<file path="config.mk">
export PLATFORM = asap7
export DESIGN_NAME = serial_adder_16bit_ctrl_flat
export DESIGN_NICKNAME = d
export VERILOG_FILES = /design/src/rtl/serial_adder_16bit_ctrl_pkg.sv /design/src/rtl/serial_adder_16bit_ctrl_if.sv /design/src/rtl/serial_adder_16bit_ctrl_nibble.sv /design/src/rtl/serial_adder_16bit_ctrl.sv /design/src/flat_wrapper.sv
export SDC_FILE = /design/constraint.sdc
export NUM_CORES = 1
export LEC_CHECK = 0
export ABC_AREA = 1
export ABC_CLOCK_PERIOD_IN_PS = 470
export BUFFER_PORTS_ARGS = -buffer_cell BUFx3_ASAP7_75t_R
export CAP_MARGIN = 40
export CORE_UTILIZATION = 30
export CORNER = BC
export DETAILED_ROUTE_END_ITERATION = 12
export HOLD_SLACK_MARGIN = 15.0
export PLACE_DENSITY = 0.54
export SYNTH_ARGS = -nofsm -noshare
export SYNTH_HDL_FRONTEND = slang
export SYNTH_SLANG_ARGS = --single-unit
</file>
<file path="constraint.sdc">
# times in ps, capacitances in fF
create_clock -name clk -period 470 [get_ports clk]
set_input_delay 94 -clock clk [delete_from_list [all_inputs] [get_ports clk]]
set_output_delay 94 -clock clk [all_outputs]
set_load 0.5 [all_outputs]
</file>
<file path="src/rtl/serial_adder_16bit_ctrl_pkg.sv">
// serial_adder_pkg: shared FSM state type and slice-count constants for the serial adder
package serial_adder_pkg;
    typedef enum logic [1:0] {IDLE, ADD, DONE} state_t;
    localparam int WIDTH_DEF = 16;
    localparam int NIB_DEF = 4;
    localparam int NSLICE = WIDTH_DEF / NIB_DEF;
    function automatic int nslice(input int w, input int n);
        return w / n;
    endfunction
endpackage

</file>
<file path="src/rtl/serial_adder_16bit_ctrl_if.sv">
// serial_adder_16bit_ctrl_if: operand/result handshake bundle for the serial adder
interface serial_adder_16bit_ctrl_if #(parameter int WIDTH = 16);
    logic             in_valid;
    logic             in_ready;
    logic [WIDTH-1:0] A;
    logic [WIDTH-1:0] B;
    logic             Cin;
    logic             out_valid;
    logic             out_ready;
    logic [WIDTH-1:0] Sum;
    logic             Cout;
    logic             busy;
    modport master (output in_valid, A, B, Cin, out_ready, input in_ready, out_valid, Sum, Cout, busy);
    modport slave (input in_valid, A, B, Cin, out_ready, output in_ready, out_valid, Sum, Cout, busy);
endinterface

</file>
<file path="src/rtl/serial_adder_16bit_ctrl_nibble.sv">
// nibble_adder: combinational NIB-bit adder slice with carry in/out
module nibble_adder #(parameter int NIB = 4) (
    input  logic [NIB-1:0] a,
    input  logic [NIB-1:0] b,
    input  logic           cin,
    output logic [NIB-1:0] sum,
    output logic           cout
);
    assign {cout, sum} = {1'b0, a} + {1'b0, b} + (NIB+1)'(cin);
endmodule

</file>
<file path="src/rtl/serial_adder_16bit_ctrl.sv">
// serial_adder_16bit_ctrl: adds two WIDTH-bit operands one NIB-bit slice per cycle
module serial_adder_16bit_ctrl
    import serial_adder_pkg::*;
#(
    parameter int WIDTH = WIDTH_DEF,
    parameter int NIB = NIB_DEF
) (
    input logic clk,
    input logic rst,
    serial_adder_16bit_ctrl_if.slave bus
);
    localparam int NS = nslice(WIDTH, NIB);
    localparam int IW = NS > 1 ? $clog2(NS) : 1;
    state_t state, next;
    logic [WIDTH-1:0] a_q, b_q, sum_q;
    logic [IW-1:0] idx;
    logic carry, cout_q, c_sl, last;
    logic [NIB-1:0] s_sl;
    assign last = idx == IW'(NS - 1);
    nibble_adder #(.NIB(NIB)) u_slice (
        .a(a_q[idx*NIB +: NIB]),
        .b(b_q[idx*NIB +: NIB]),
        .cin(carry),
        .sum(s_sl),
        .cout(c_sl)
    );
    assign bus.Sum = sum_q;
    assign bus.Cout = cout_q;
    // State register; reset overrides any pending operation
    always_ff @(posedge clk) begin
        state <= rst ? IDLE : next;
    end
    // Next-state and handshake outputs
    always_comb begin
        next = state;
        bus.in_ready = state == IDLE;
        bus.out_valid = state == DONE;
        bus.busy = state != IDLE;
        if (state == IDLE && bus.in_valid) next = ADD;
        else if (state == ADD && last) next = DONE;
        else if (state == DONE && bus.out_ready) next = IDLE;
    end
    // Operand capture on acceptance, then one slice per ADD cycle
    always_ff @(posedge clk) begin
        if (rst) begin
            a_q <= '0;
            b_q <= '0;
            sum_q <= '0;
            idx <= '0;
            carry <= 1'b0;
            cout_q <= 1'b0;
        end else if (state == IDLE && bus.in_valid) begin
            a_q <= bus.A;
            b_q <= bus.B;
            idx <= '0;
            carry <= bus.Cin;
        end else if (state == ADD) begin
            sum_q[idx*NIB +: NIB] <= s_sl;
            carry <= c_sl;
            idx <= idx + IW'(1);
            if (last) cout_q <= c_sl;
        end
    end
endmodule

</file>
<file path="src/flat_wrapper.sv">
// flat-port wrapper written by rule: the top's interface ports become plain ports
module serial_adder_16bit_ctrl_flat import serial_adder_pkg::*;
#(
    parameter int WIDTH = WIDTH_DEF,
    parameter int NIB = NIB_DEF
)
  (clk, rst, bus_in_valid, bus_A, bus_B, bus_Cin, bus_out_ready, bus_in_ready, bus_out_valid, bus_Sum, bus_Cout, bus_busy);
  serial_adder_16bit_ctrl_if #(.WIDTH(WIDTH)) bus_i ();
  input logic clk;
  input logic rst;
  input wire logic [$bits(bus_i.in_valid)-1:0] bus_in_valid;
  input wire logic [$bits(bus_i.A)-1:0] bus_A;
  input wire logic [$bits(bus_i.B)-1:0] bus_B;
  input wire logic [$bits(bus_i.Cin)-1:0] bus_Cin;
  input wire logic [$bits(bus_i.out_ready)-1:0] bus_out_ready;
  output wire logic [$bits(bus_i.in_ready)-1:0] bus_in_ready;
  output wire logic [$bits(bus_i.out_valid)-1:0] bus_out_valid;
  output wire logic [$bits(bus_i.Sum)-1:0] bus_Sum;
  output wire logic [$bits(bus_i.Cout)-1:0] bus_Cout;
  output wire logic [$bits(bus_i.busy)-1:0] bus_busy;
  assign bus_i.in_valid = bus_in_valid;
  assign bus_i.A = bus_A;
  assign bus_i.B = bus_B;
  assign bus_i.Cin = bus_Cin;
  assign bus_i.out_ready = bus_out_ready;
  assign bus_in_ready = bus_i.in_ready;
  assign bus_out_valid = bus_i.out_valid;
  assign bus_Sum = bus_i.Sum;
  assign bus_Cout = bus_i.Cout;
  assign bus_busy = bus_i.busy;
  serial_adder_16bit_ctrl #(.WIDTH(WIDTH), .NIB(NIB)) u_core (.clk(clk), .rst(rst), .bus(bus_i));
endmodule
</file>
==> results.yml <==
power:
  power_switching_uw: 104.8
  seqPwrFrac: 0.536
  p_per_area_nw_per_um2: 7984
  p_sw_frac: 0.2859
  ir_worst_vdd_v: 0.001514
  pwr-share-clk: 0.227
  leakagePower_uw: 0.02777
  p_comb_frac: 0.238
  intPower_uw: 261.7
synthesis:
  synth_top_cell_by_area: "DFFHQNx1"
  synthDistinctLibCells: 25
  yosysWarnings: 1
  yosys.area.top_type_share: 0.4009
  synthAdderAreaFrac: 0.01039
  syn_inst: 306
  synth_comb_area_leader: "compound AO/OA/AOI/OAI gates"
  netlist_area_sq_um: 39.28
  synthTopCellsByArea: "DFFHQNx1, OA21x2, AOI21x1"
  synth_nets: 345
  synth-async-reset-ratio: 0
  syn_area_per_cell_sq_um: 0.1284
  synth_xor_area_frac: 0.01670
  ys_seq_area_frac: 0.4009
  ys_ff_latch: 54
  synth_compound_area_frac: 0.3441
  yosys.area_share.simple: 0.1284
  synth_flop_cell: "DFFHQNx1"
placed_design:
  hpwl_um: 561.7
  gp_congestion: 0.5296
  port_buffers: 56
grt:
  busiest_layer: "M2"
  grt_overflow_total: 0
  grt_first_pass_wirelength_mm: 1.176
  grtUsagem4: 0.02241
  m2_usage: 0.1180
  grt_max_degree: 42
  grt_usage: 0.05074
  grt_pass1_vias: 2552
  grt.m3_usage: 0.09267
timing:
  tightest_slew_ps: 131.3
  slew_headroom: 0.5898
  setup_viol: 0
  report.final.slew_viol_count: 0
  hold_viol: 0
  setup_tns_ps: 0
  fin_crit_ps: 315.3
  rsz0062_at_grt: "false"
  fmax_mhz: 3172
  finalCritPeriodShare: 0.6708
  hold_slack_ps: 45.70
  fin_worst_skew_ps: 3.098
route:
  route.detailed.drc: 0
  via_count: 2543
  dr.pass1.iters: 3
  drtIter0Drc: 31
  routed_wl_um: 720
  detail_route.wl_per_cell_um: 1.640
  ant_nets: 0
  via_per_inst: 5.793
die:
  core_sq_um: 129.2
  die_y_um: 13.44
  ios: 57
  rows: 42
  die_w_um: 13.44
  initial_core_util: 0.3040
  dieArea_sq_um: 180.7
setup_path:
  crit_required_ps: 506
  critPathKind: "flip-flop to flip-flop"
  cp.arrival_ps: 352
  cpPeakStageDelay_ps: 84
  path_cells: "INVx4 -> NOR2x1 -> AO22x1 -> AOI221x1 -> FAx1 -> FAx1 -> INVx1 -> OA21x2"
  critPathSlowestCell: "DFFHQNx1"
  startpoint_type: "flip-flop"
  critPathMaxFanout: 13
  cp-end-kind: "flip-flop"
  path_common_cell: "FAx1"
finish:
  antenna_cells: 0
  multi_input_comb_area_sq_um: 19.62
  syn_to_final_growth_pct: 16.85
  final_common_cell: "OA21x2"
  final_cell_mix: "OA21x2, BUFx3, DFFHQNx1"
  drive_above_1_share: 0.4310
  final_nets: 394
  regArea_sq_um: 15.75
  fill_cells: 682
clocking:
  cts_tree: "done"
  postCtsSetupBuffers: 0
  ctsResizeCount: 0
  cts.clk_slew.worst_paths_ps: 20
  clk_latency_ps: 44
  cts-root-buf: "BUFx4"
  ctsHoldBuffers: 0
  max-clock-path-buffers: 2
  cts_made_buffers: 5
  htreeDepth: 2
  cts.sink_count: 54
hold_path:
  hold_class: "flip-flop to flip-flop"
job:
  drv_cap: 0
run_status:
  status: "complete, no violations"
## critical path: cells and delay by family, from the launching register on
family	cells	cell delay (ps)
DFF	1	84
adders and majority gates	2	73
AOI/OAI and AO/OA	3	67
buffers and inverters	2	58
and+or+nand+nor	1	24
## path summary, 6_finish.rpt
path	from	end	slack (ps)	cells after the start
hold reg to reg	u_core.bus.Sum[3]	u_core.bus.Sum[3]	46	2
hold / removal	u_core.bus.Sum[3]	u_core.bus.Sum[3]	46	2
setup / recovery	u_core.idx[0]	u_core.bus.Sum[13]	155	8
setup reg to reg	u_core.idx[0]	u_core.bus.Sum[13]	155	8
## cell type report
cell class / count / share of cell area
multi-input cells: 184 / 0.4276
flip-flops and latches: 54 / 0.3431
repair buffers: 58 / 0.1105
well taps: 84 / 0.05337
inverters: 52 / 0.05114
clock buffers: 7 / 0.01429
## power by group through the flow
| stage | clock [uW] | combinational (uW) | sequential, uW |
|---|---|---|---|
| final | 83.1 | 87.1 | 196 |
| after global routing | 89.4 | 91.6 | 197 |
| after CTS | 85.2 | 87.9 | 196 |
| after detailed placement | 0 | 87.7 | 203 |
| after global placement | 0 | 87.1 | 203 |
| after floorplan | 0 | 72.8 | 201 |
## synthesized netlist by cell type, types with 2 or more instances
library cell and instances:
AO22x1 2, AOI21x1 30, BUFx2 9, AOI221x1 2, XOR2x2 3, BUFx3 4, FAx1 2, BUFx6f 2
NOR2x2 5, OA21x2 67, INVx2 2, OAI21x1 12, NAND2x2 2, AND2x2 7, AO21x1 11, AND3x1 3
INVx1 49, DFFHQNx1 54, NOR2x1 19, NAND2x1 16
## through the flow
step,power [uW],setup WS [ps],utilization,instance area [sq um],std cells
2_1_floorplan,274.0,230.9,-,39.28,306
3_3_place_gp,290.3,161.0,0.3501,45.24,432
3_5_place_dp,290.9,149.4,0.3501,45.24,432
4_1_cts,369.5,152.7,0.3552,45.90,439
5_1_grt,378.1,138.8,0.3552,45.90,439
6_report,366.5,154.7,0.3552,45.90,439
## cell families (layout without fill, tap and decap cells)
kind of cell | after synthesis | count (layout)
xor+xnor | 4 | 4
flops | 54 | 54
compound gates | 125 | 125
buf+inv | 68 | 117
simple gates | 53 | 53
fa+ha+maj | 2 | 2
## routing by layer
metal	up-vias	wire length [um]
M2	1352	318
M1	1077	-
M3	86	320
M6	0	0
M5	0	27
M4	28	55
M7	-	0
## flip-flops by register name, summed over array words and instances, names as in the netlist
name,count
u_core.bus.Sum,16
u_core.idx,2
u_core.b_q,16
u_core.a_q,16
u_core.bus.Cout,1
u_core.state,2
u_core.carry,1
No activity file was read; power rests on OpenSTA's default activity.
